`config.mk`:
```
export PLATFORM = asap7
export DESIGN_NAME = handshake_initiator
export DESIGN_NICKNAME = d
export VERILOG_FILES = /design/src/rtl/handshake_initiator.sv
export SDC_FILE = /design/constraint.sdc
export NUM_CORES = 1
export LEC_CHECK = 0
export BUFFER_PORTS_ARGS = -buffer_cell BUFx2_ASAP7_75t_R
export CORE_MARGIN = 1.2
export CORE_UTILIZATION = 52
export CORNER = TC
export CTS_CLUSTER_SIZE = 40
export DETAILED_ROUTE_END_ITERATION = 10
export PLACE_DENSITY_LB_ADDON = 0.08
export SYNTH_ARGS = -nofsm -noshare
export SYNTH_HDL_FRONTEND = slang
export SYNTH_SLANG_ARGS = --single-unit
export TNS_END_PERCENT = 30
```
`constraint.sdc`:
```
# times in ps, capacitances in fF
create_clock -name clk -period 240 [get_ports clk]
set_input_delay 24 -clock clk [delete_from_list [all_inputs] [get_ports clk]]
set_output_delay 24 -clock clk [all_outputs]
set_load 1 [all_outputs]
```
`src/rtl/handshake_initiator.sv`:
```
// Four-phase bundled-data initiator: accepts words from a synchronous
// valid/ready producer and delivers each one to an asynchronous receiver
// with a req/ack four-phase handshake, guarded by a per-phase timeout.
module handshake_initiator #(
  parameter int unsigned DW           = 8,
  parameter int unsigned SETUP_CYCLES = 2,
  parameter int unsigned TIMEOUT      = 255
) (
  input  logic          clk,
  input  logic          rst,
  input  logic          in_valid,
  input  logic [DW-1:0] in_data,
  output logic          in_ready,
  output logic          req,
  output logic [DW-1:0] data,
  input  logic          ack,
  output logic          busy,
  output logic          timeout_err,
  input  logic          clr_err
);

  typedef enum logic [2:0] {
    IDLE   = 3'd0,
    SETUP  = 3'd1,
    REQ_HI = 3'd2,
    REQ_LO = 3'd3,
    ERR    = 3'd4
  } state_e;

  // Setup count loaded at acceptance; the last wait-count value before timeout.
  localparam logic [3:0]  SETUP_LOAD = 4'(SETUP_CYCLES);
  localparam logic [15:0] WAIT_LAST  = 16'(TIMEOUT - 1);

  state_e        state_q, state_d;
  logic          ack_meta_q, ack_s_q;
  logic [DW-1:0] data_q, data_d;
  logic [3:0]    setup_cnt_q, setup_cnt_d;
  logic [15:0]   wait_cnt_q, wait_cnt_d;
  logic          req_q, req_d;
  logic          terr_q, terr_d;
  logic          wait_hit;

  // Two-flop synchronizer: ack is asynchronous, only ack_s_q is ever used.
  always_ff @(posedge clk or posedge rst) begin
    if (rst) begin
      ack_meta_q <= 1'b0;
      ack_s_q    <= 1'b0;
    end else begin
      ack_meta_q <= ack;
      ack_s_q    <= ack_meta_q;
    end
  end

  // Next-state, payload, counter and flag logic for the handshake FSM.
  always_comb begin
    state_d     = state_q;
    data_d      = data_q;
    setup_cnt_d = setup_cnt_q;
    wait_cnt_d  = wait_cnt_q;
    terr_d      = terr_q;
    wait_hit    = (wait_cnt_q == WAIT_LAST);

    case (state_q)
      IDLE: begin
        // in_ready is 1 here, so in_valid alone means acceptance.
        if (in_valid) begin
          data_d      = in_data;
          setup_cnt_d = SETUP_LOAD;
          state_d     = SETUP;
        end else begin
          state_d = IDLE;
        end
      end
      SETUP: begin
        if (setup_cnt_q != 4'd0) begin
          setup_cnt_d = setup_cnt_q - 4'd1;
        end else begin
          setup_cnt_d = 4'd0;
        end
        // Raise req once the bundling delay has elapsed, but never on a
        // stale ack still high from a previous (possibly reset) transfer.
        if ((setup_cnt_q <= 4'd1) && !ack_s_q) begin
          state_d    = REQ_HI;
          wait_cnt_d = 16'd0;
        end else begin
          state_d = SETUP;
        end
      end
      REQ_HI: begin
        // The ack test comes first so a handshake on the timeout edge wins.
        if (ack_s_q) begin
          state_d    = REQ_LO;
          wait_cnt_d = 16'd0;
        end else if (wait_hit) begin
          state_d    = ERR;
          terr_d     = 1'b1;
          wait_cnt_d = 16'd0;
        end else begin
          wait_cnt_d = wait_cnt_q + 16'd1;
        end
      end
      REQ_LO: begin
        if (!ack_s_q) begin
          state_d    = IDLE;
          wait_cnt_d = 16'd0;
        end else if (wait_hit) begin
          state_d    = ERR;
          terr_d     = 1'b1;
          wait_cnt_d = 16'd0;
        end else begin
          wait_cnt_d = wait_cnt_q + 16'd1;
        end
      end
      ERR: begin
        // Only leave once the receiver has released ack, so the next
        // transfer cannot start against a stale acknowledge.
        if (clr_err && !ack_s_q) begin
          state_d = IDLE;
          terr_d  = 1'b0;
        end else begin
          state_d = ERR;
        end
      end
      default: begin
        state_d = IDLE;
      end
    endcase

    // req is registered from the next state, so it is a clean flop output.
    req_d = (state_d == REQ_HI);
  end

  // State, payload, counters, req and error flag registers.
  always_ff @(posedge clk or posedge rst) begin
    if (rst) begin
      state_q     <= IDLE;
      data_q      <= '0;
      setup_cnt_q <= 4'd0;
      wait_cnt_q  <= 16'd0;
      req_q       <= 1'b0;
      terr_q      <= 1'b0;
    end else begin
      state_q     <= state_d;
      data_q      <= data_d;
      setup_cnt_q <= setup_cnt_d;
      wait_cnt_q  <= wait_cnt_d;
      req_q       <= req_d;
      terr_q      <= terr_d;
    end
  end

  assign in_ready    = (state_q == IDLE);
  assign busy        = (state_q != IDLE);
  assign req         = req_q;
  assign data        = data_q;
  assign timeout_err = terr_q;

endmodule

```
==> results.yml, run 1 <==
clocking:
  clkSlewWorstSetupHoldPaths_ps: 33
  cts.sinks: 35
  cts_tree: "done"
  clock_path_buffers: 2
  cts-buffers-inserted: 5
  insertion_delay_ps: 53
  cts_root_buf: "BUFx2"
  h-tree-depth: 2
routing:
  routed_via_density: 6.15
  wl_m4_um: 55
  wl_m2_um: 198
  wl_per_cell_um: 1.59
  wirelength_um: 590
  drc: 0
  drt_first_pass_iters: 3
  wl_m3_um: 310
  routed-via-count: 2286
  drt_iter0_drc: 28
  drtAntennaViolNets: 0
timing:
  fin_setup_tns_ps: -284
  post-route-period-util_pct: 111
  fin_crit_ps: 266
  rsz0062_at_grt: "true"
  worst_slack_ps: -26.3
  worst_pin_slew_ps: 103
  hold_violations: 0
  maxSlewViolCount: 0
  worst_clock_skew_ps: 5.52
  fmax_mhz: 3760
  relSlewSlack_pct: 67.9
  setup_viol_count_final: 22
layout:
  layout_common_cells: "BUFx3 (48), DFFASRHQNx1 (35), TIEHIx1 (35), BUFx2 (31), INVx1 (29)"
  layout-drive-gt1-share_pct: 45.6
  area_growth_pct: 41.0
  nets: 333
  utilization_pct: 77.3
  antenna_cells: 0
  layout_commonest_cell: "BUFx3"
worst_setup_path:
  crit_path_end: "wait_cnt_q[13]"
  r2r-start: "ack_s_q"
  cp_slowest_cell: "DFFASRHQNx1"
  cp.required_ps: 275
  crit_start: "ack_s_q"
  reg2reg_slack_ps: -26
  worstPathMaxFanout: 4
  cp_cell_sequence: "BUFx3 -> AND4x1 -> AO21x2 -> BUFx3 -> AND4x1 -> XNOR2x2 -> AND2x2"
  start_kind: "register"
  worst_path_largest_cell_delay_ps: 66
  rr_endpoint: "wait_cnt_q[13]"
  r2r_cells: 7
  arrival_ps: 302
  end_kind: "register"
  worst-setup-path-type: "reg2reg"
synthesis:
  ys_warn_count: 1
  postSynthCellCount: 199
  synth_flop_cell: "DFFASRHQNx1"
  yosysSeqAreaShare_pct: 47.3
  postSynth.asyncResetShare_pct: 100
  netlist_area_um2: 28.0
  syn_avg_cell_area_um2: 0.141
  ys_ff_latch: 35
  yosysUniqueCellTypes: 33
die:
  core-area_um2: 51.2
  dieArea_um2: 94.9
  rows: 26
  initial_core_util_pct: 54.8
  die_x_um: 9.74
  dieHeight_um: 9.74
  io-pin-count: 25
place:
  dp_hpwl_um: 421
  port-buffer-count: 24
  gp_congestion: 0.608
grt:
  grt_pass1_vias: 2160
  grt_pass1_wl_um: 951
  grt_usage_pct: 7.67
  overflow: 0
  grt_max_degree: 36
status:
  violations: "negative setup slack"
  outcome: "complete, but fails checks"
pwr:
  leakage_nw: 33.2
  irDropWorstVdd_v: 0.00498
  finalPower_uw: 773
  power_density_mw_per_mm2: 19600
run:
  cap_viol_max_count: 0
hold_path:
  hp-class: "in2reg"
==> logic make-up after synthesis <==
logic type / Yosys count / synth area share (%)
flip-flops: 35 / 47.3
AO/OA/AOI/OAI: 46 / 18.2
XOR/XNOR: 4 / 2.29
other: 1 / 0.156
AND/OR/NAND/NOR: 75 / 25.2
buffers and inverters: 38 / 6.86
==> cell type report <==
cell class                 instances  area (µm²)
clock buffer                       7       0.744
fill                             263        11.6
inverter                          32        1.46
multi-input combinational        125        13.2
sequential                        35        13.3
tap                               52        1.52
tie                               35        1.53
timing repair buffer              86        7.84
==> synthesized netlist by cell type, types with 2 or more instances <==
cell	n	area (µm²)
OA211x2	4	0.467
DFFASRHQNx1	35	13.3
NOR2x1	10	0.875
AND5x1	2	0.233
INVx1	32	1.40
AND3x1	10	0.875
XNOR2x2	3	0.481
BUFx2	4	0.292
OR5x1	2	0.233
NAND2x2	2	0.292
OA21x2	11	1.12
OR2x2	10	0.875
AND2x2	11	0.962
AO21x1	13	1.14
AND4x1	5	0.510
OAI21x1	8	0.933
OR3x1	7	0.612
OR4x1	5	0.510
AOI21x1	3	0.350
AOI221x1	2	0.408
NAND2x1	8	0.700
==> timing repair <==
action,CTS,global route
gates resized for setup,7,15
cloned,0,0
hold buffers,4,0
hold endpoints to repair,2,0
pin swaps,11,23
setup buffers,4,10
endpoints found under the setup margin,20,23
==> per-stage QoR <==
| step | instances | setup slack [ps] | hold WS [ps] | area, µm² |
|---|---|---|---|---|
| 2_1_floorplan | 233 | -24.9 | 13.6 | 29.6 |
| 3_3_place_gp | 347 | -18.9 | 29.4 | 36.3 |
| 3_5_place_dp | 347 | -25.0 | 30.0 | 36.3 |
| 4_1_cts | 362 | -25.1 | 1.69 | 38.1 |
| 5_1_grt | 372 | -30.0 | 0.0978 | 39.5 |
| 6_report | 372 | -26.3 | 3.36 | 39.5 |
==> per-layer routing <==
metal | global-route usage, % | up-vias | part of all wire (%)
M1 | - | 875 | -
M2 | 15.3 | 1235 | 34
M3 | 16.2 | 148 | 53
M4 | 2.35 | 28 | 9.3
M5 | 3.31 | 0 | 4.6
M6 | 0 | 0 | 0
M7 | 0 | - | 0
==> power by group <==
part / internal, mW / switching [mW]
clock network: 0.0525 / 0.0554
registers: 0.185 / 0.0192
logic: 0.250 / 0.211
total: 0.488 / 0.286
==> state kept, by name, summed over array words and instances, names as in the netlist <==
signal and cells:
ack_meta_q 1, ack_s_q 1, data 8, req 1
setup_cnt_q 4, state_q 3, timeout_err 1, wait_cnt_q 16
==> worst max-delay path: cells and delay by family, from the launching register on <==
family	cells	cell delay (ps)
AND/OR/NAND/NOR	3	84
AO/OA/AOI/OAI	1	31
flip-flops	1	66
XOR/XNOR	1	24
buffers and inverters	2	43
==> how the worst min path moves through the flow <==
stage	startpoint	endpoint	depth (start not counted)
finish	in_data[3]	data[3]	3
global route	in_data[3]	data[3]	3
CTS	in_data[3]	data[3]	3
detailed placement	ack	ack_meta_q	1
global placement	ack	ack_meta_q	1
floorplan	ack	ack_meta_q	0
(Power assumes the default switching activity.)
==> inputs of run 2 (changes only) <==
--- a/config.mk
+++ b/config.mk
@@ -7,7 +7,7 @@
 export LEC_CHECK = 0
 export BUFFER_PORTS_ARGS = -buffer_cell BUFx2_ASAP7_75t_R
 export CORE_MARGIN = 1.2
-export CORE_UTILIZATION = 52
+export CORE_UTILIZATION = 53
 export CORNER = TC
 export CTS_CLUSTER_SIZE = 40
 export DETAILED_ROUTE_END_ITERATION = 10
==> run 2 against run 1 <==
Against the previous run:
- the run still ends with negative setup slack unresolved
- critical path depth is 1 lower
- clock skew is 0.86 ps lower
- sequential share of layout area is 0.88 points lower
- largest power group unchanged
- sequential power hardly changed
- largest cell class is now multi-input combinational cells
==> results.yml, run 2 (synthesis results as in run 1) <==
clocking:
  cts.sinks: 35
  cts_tree: "done"
  insertion_delay_ps: 52
  cts_root_buf: "BUFx2"
  clkSlewWorstSetupHoldPaths_ps: 32
  cts-buffers-inserted: 5
  h-tree-depth: 2
  clock_path_buffers: 2
routing:
  wl_m3_um: 328
  drtAntennaViolNets: 0
  drc: 0
  drt_first_pass_iters: 2
  wirelength_um: 605
  routed_via_density: 5.96
  routed-via-count: 2272
  drt_iter0_drc: 5
  wl_m2_um: 213
  wl_per_cell_um: 1.59
  wl_m4_um: 45
layout:
  layout_commonest_cell: "BUFx3"
  layout-drive-gt1-share_pct: 48.3
  fillers: 247
  regMostFlops: "wait_cnt_q"
  nets: 342
  largest_reg_flops: 16
  utilization_pct: 80.5
  area_growth_pct: 44.8
  finalNonFillerCells: 381
  layout_common_cells: "BUFx3 (58), DFFASRHQNx1 (35), TIEHIx1 (35), BUFx2 (30), INVx1 (27)"
  antenna_cells: 0
timing:
  worst_clock_skew_ps: 4.66
  worst_pin_slew_ps: 105
  post-route-period-util_pct: 106
  rsz0062_at_grt: "true"
  fin_crit_ps: 255
  worst_slack_ps: -15.2
  setup_viol_count_final: 19
  maxSlewViolCount: 0
  relSlewSlack_pct: 67.1
  hold_violations: 0
  fmax_mhz: 3920
run:
  cap_viol_max_count: 0
grt:
  grt_max_degree: 36
  overflow: 0
  grt_usage_pct: 8.05
  grt_pass1_wl_um: 932
  grt_pass1_vias: 2089
die:
  core-area_um2: 50.4
  initial_core_util_pct: 55.6
  die_x_um: 9.67
  dieArea_um2: 93.6
  rows: 26
  io-pin-count: 25
  dieHeight_um: 9.67
status:
  outcome: "complete, but fails checks"
  violations: "negative setup slack"
place:
  port-buffer-count: 24
  dp_cells: 346
  gp_congestion: 0.553
  dp_hpwl_um: 421
worst_setup_path:
  reg2reg_slack_ps: -15
  cp_cell_sequence: "XOR2x2 -> OR3x1 -> BUFx3 -> AOI21x1 -> AND3x1 -> AO21x1"
  start_kind: "register"
  end_kind: "register"
  worst-setup-path-type: "reg2reg"
  worstPathMaxFanout: 7
  worst_path_largest_cell_delay_ps: 73
  cp_slowest_cell: "DFFASRHQNx1"
  arrival_ps: 290
  cp_top_family: "flip-flops"
  cp.required_ps: 275
  cp_num_buf_inv: 1
pwr:
  leakage_nw: 35.9
  irDropWorstVdd_v: 0.00426
  power_density_mw_per_mm2: 18800
hold_path:
  hp-class: "in2reg"
==> run 2: changes by cell type in the layout (fill, tap and decap cells not counted), sizes merged <==
cell,change
BUF,+9
==> run 2: timing repair <==
action                     CTS  global route
hold endpoints to repair     1             1
setup buffers               18             7
pin swaps                   22            24
hold buffers                 2             1
resized for setup            9            22
setup endpoints to repair   20            23
==> run 2: area by class of cell <==
| cell class | count | area [µm²] | area share [%] |
|---|---|---|---|
| Multi-Input combinational cell | 125 | 13.3 | 32.7 |
| Sequential cell | 35 | 13.3 | 32.7 |
| Timing Repair Buffer | 95 | 8.76 | 21.6 |
| Tie cell | 35 | 1.53 | 3.77 |
| Tap cell | 52 | 1.52 | 3.73 |
| Inverter | 32 | 1.49 | 3.66 |
| Clock buffer | 7 | 0.744 | 1.83 |
==> run 2: final timing paths <==
path | endpoint | cells past startpoint | start
max in group asynchronous | wait_cnt_q[0] | 3 | rst
worst max register to register | wait_cnt_q[14] | 6 | state_q[0]
worst max-delay path | wait_cnt_q[14] | 6 | state_q[0]
worst min register to register | ack_s_q | 1 | ack_meta_q
worst min-delay path | data[1] | 3 | in_data[1]
min in group asynchronous | data[1] | 3 | rst
==> run 2: routing by layer <==
| layer | share of wire (%) | global-route usage, % |
|---|---|---|
| M7 | 0 | 0 |
| M6 | 0 | 0 |
| M4 | 7.4 | 2.55 |
| M2 | 35 | 17.2 |
| M5 | 3.0 | 2.56 |
| M3 | 54 | 16.7 |
==> run 2: tightest hold or removal path, delay by kind of cell <==
family | cells | cell delay, ps
simple gates | 1 | 21
compound gates | 1 | 16
buf+inv | 1 | 15
==> run 2: where the power goes <==
group          internal (mW)  switching (mW)  leakage, nW
clock                 0.0525          0.0545        0.887
combinational          0.246           0.208         29.3
sequential             0.185          0.0194         5.63
total                  0.483           0.282         35.9
==> run 2: per-stage QoR <==
step                      setup slack, ps  hold WS (ps)  setup TNS (ps)  power, mW  instance area (µm²)
after floorplan                     -24.9          13.6            -210      0.473                 29.6
after global placement              -18.6          29.4            -202      0.578                 36.1
after detailed placement            -21.3          29.7            -245      0.582                 36.1
after CTS                           -13.5         0.156            -142      0.730                 39.0
after global routing                -20.8         0.665            -280      0.793                 40.6
final                               -15.2          4.25            -144      0.765                 40.6
==> inputs of run 3 (changes only) <==
--- a/config.mk
+++ b/config.mk
@@ -9,6 +9,7 @@
 export CORE_MARGIN = 1.2
 export CORE_UTILIZATION = 53
 export CORNER = TC
+export CTS_BUF_LIST = BUFx16f_ASAP7_75t_R
 export CTS_CLUSTER_SIZE = 40
 export DETAILED_ROUTE_END_ITERATION = 10
 export PLACE_DENSITY_LB_ADDON = 0.08
==> run 3 against run 2 <==
Against the previous run:
- the flow still finishes with violations (negative setup slack)
- first-iteration DRC count rose to 7.2 times the previous value
- register-to-register slack better by 2 ps
- worst hold slack hardly changed
- clock power increased by 100%
- clock skew fell by 2.1 ps
- sequential cell count stayed put
- sequential power rose by 2%
- largest cell class is now registers
- largest power group unchanged
==> results.yml, run 3 (synthesis results as in run 1) <==
die:
  initial_core_util_pct: 55.6
  rows: 26
  io-pin-count: 25
  dieHeight_um: 9.67
  die_x_um: 9.67
  dieArea_um2: 93.6
  core-area_um2: 50.4
place:
  pre_cts_slack_ps: -21.3
  port-buffer-count: 24
  gp_congestion: 0.553
  dp_hpwl_um: 421
clocking:
  cts.sinks: 35
  cts_tree: "done"
  cts_root_buf: "BUFx16f"
  h-tree-depth: 2
  cts-buffers-inserted: 5
  clkSlewWorstSetupHoldPaths_ps: 10
  clock_path_buffers: 2
  insertion_delay_ps: 39
routing:
  drc: 0
  drt_first_pass_iters: 3
  routed-via-count: 2172
  wirelength_um: 544
  drt_iter0_drc: 36
  drtAntennaViolNets: 0
  routed_via_density: 5.87
  wl_per_cell_um: 1.47
pwr:
  irDropWorstVdd_v: 0.00664
  p_sw_uw: 285
  swShare_pct: 34.2
  pwr-share-seq_pct: 25.1
  internal_power_uw: 550
  leakage_nw: 33.7
  combPwrFrac_pct: 49.2
  power_density_mw_per_mm2: 21100
  p_clk_share_pct: 25.7
grt:
  overflow: 0
  grt_usage_pct: 7.67
  grt_max_degree: 36
  grt_pass1_wl_um: 898
  grt_pass1_vias: 2047
worst_setup_path:
  cp.required_ps: 261
  r2r_cells: 5
  start_kind: "register"
  worstPathMaxFanout: 4
  end_kind: "register"
  worst-setup-path-type: "reg2reg"
  arrival_ps: 273
layout:
  seq_area_um2: 13.3
  layout_commonest_cell: "BUFx3"
  fillers: 253
  nets: 331
  layout_common_cells: "BUFx3 (56), DFFASRHQNx1 (35), TIEHIx1 (35), INVx1 (32), BUFx2 (25)"
  largest_reg_flops: 16
  regMostFlops: "wait_cnt_q"
  area_growth_pct: 40.8
  layout-drive-gt1-share_pct: 43.7
  multi_input_area_um2: 12.9
  antenna_cells: 0
  utilization_pct: 78.3
timing:
  post-route-period-util_pct: 105
  maxSlewViolCount: 0
  relSlewSlack_pct: 65.4
  setup_viol_count_final: 15
  worst_clock_skew_ps: 2.53
  rsz0062_at_grt: "true"
  whs_ps: 4.30
  fmax_mhz: 3960
  fin_crit_ps: 253
  worst_slack_ps: -12.7
  fin_setup_tns_ps: -85.0
  worst_pin_slew_ps: 111
  hold_violations: 0
run:
  cap_viol_max_count: 0
status:
  violations: "negative setup slack"
  outcome: "complete, but fails checks"
hold_path:
  holdPathStages: 2
  hp-class: "in2reg"
## run 3: per-stage QoR
stage / cells / instance area (µm²) / power (mW)
2_1_floorplan: 233 / 29.6 / 0.473
3_3_place_gp: 346 / 36.1 / 0.578
3_5_place_dp: 346 / 36.1 / 0.582
4_1_cts: 368 / 39.3 / 0.825
5_1_grt: 370 / 39.5 / 0.863
6_report: 370 / 39.5 / 0.835
## run 3: worst paths after layout
kind,start,slack [ps],endpoint
min,ack,4,ack_meta_q
max in group asynchronous,rst,186,req
max,wait_cnt_q[2],-13,wait_cnt_q[15]
min in group asynchronous,rst,21,data[1]
max reg2reg,wait_cnt_q[2],-13,wait_cnt_q[15]
min reg2reg,ack_meta_q,49,ack_s_q
## run 3: per-layer routing
layer | wire length [µm] | global-route usage (%) | up-vias
M7 | 0 | 0 | -
M6 | 0 | 0 | 0
M5 | 15 | 2.14 | 0
M4 | 44 | 2.42 | 22
M3 | 288 | 16.4 | 113
M2 | 195 | 16.2 | 1166
M1 | - | - | 871
## run 3: cell type report
class | instances | share of cell area (%)
timing repair buffer | 84 | 18.1
clock inverter | 2 | 0.295
multi-input combinational | 125 | 32.6
clock buffer | 5 | 4.06
inverter | 32 | 3.55
tap | 52 | 3.84
sequential | 35 | 33.6
tie | 35 | 3.88
## run 3: critical path, stage by stage (launching register included)
cell,delay (ps)
DFFASRHQNx1,67
OR4x1,54
OR5x1,53
NOR2x1,18
AND3x1,26
AO21x1,16
## run 3: power groups by stage
stage | logic, mW | registers [mW] | clock network, mW
global placement | 0.368 | 0.210 | 0
finish | 0.411 | 0.209 | 0.215
CTS | 0.401 | 0.209 | 0.215
floorplan | 0.259 | 0.214 | 0
detailed placement | 0.372 | 0.210 | 0
global route | 0.430 | 0.211 | 0.222
## run 3: timing repair
item	CTS	global route
pin swaps	27	9
cloned	0	0
endpoints found under the setup margin	18	22
setup buffers	14	2
resized for setup	5	1
hold endpoints to repair	1	0
hold buffers	1	0
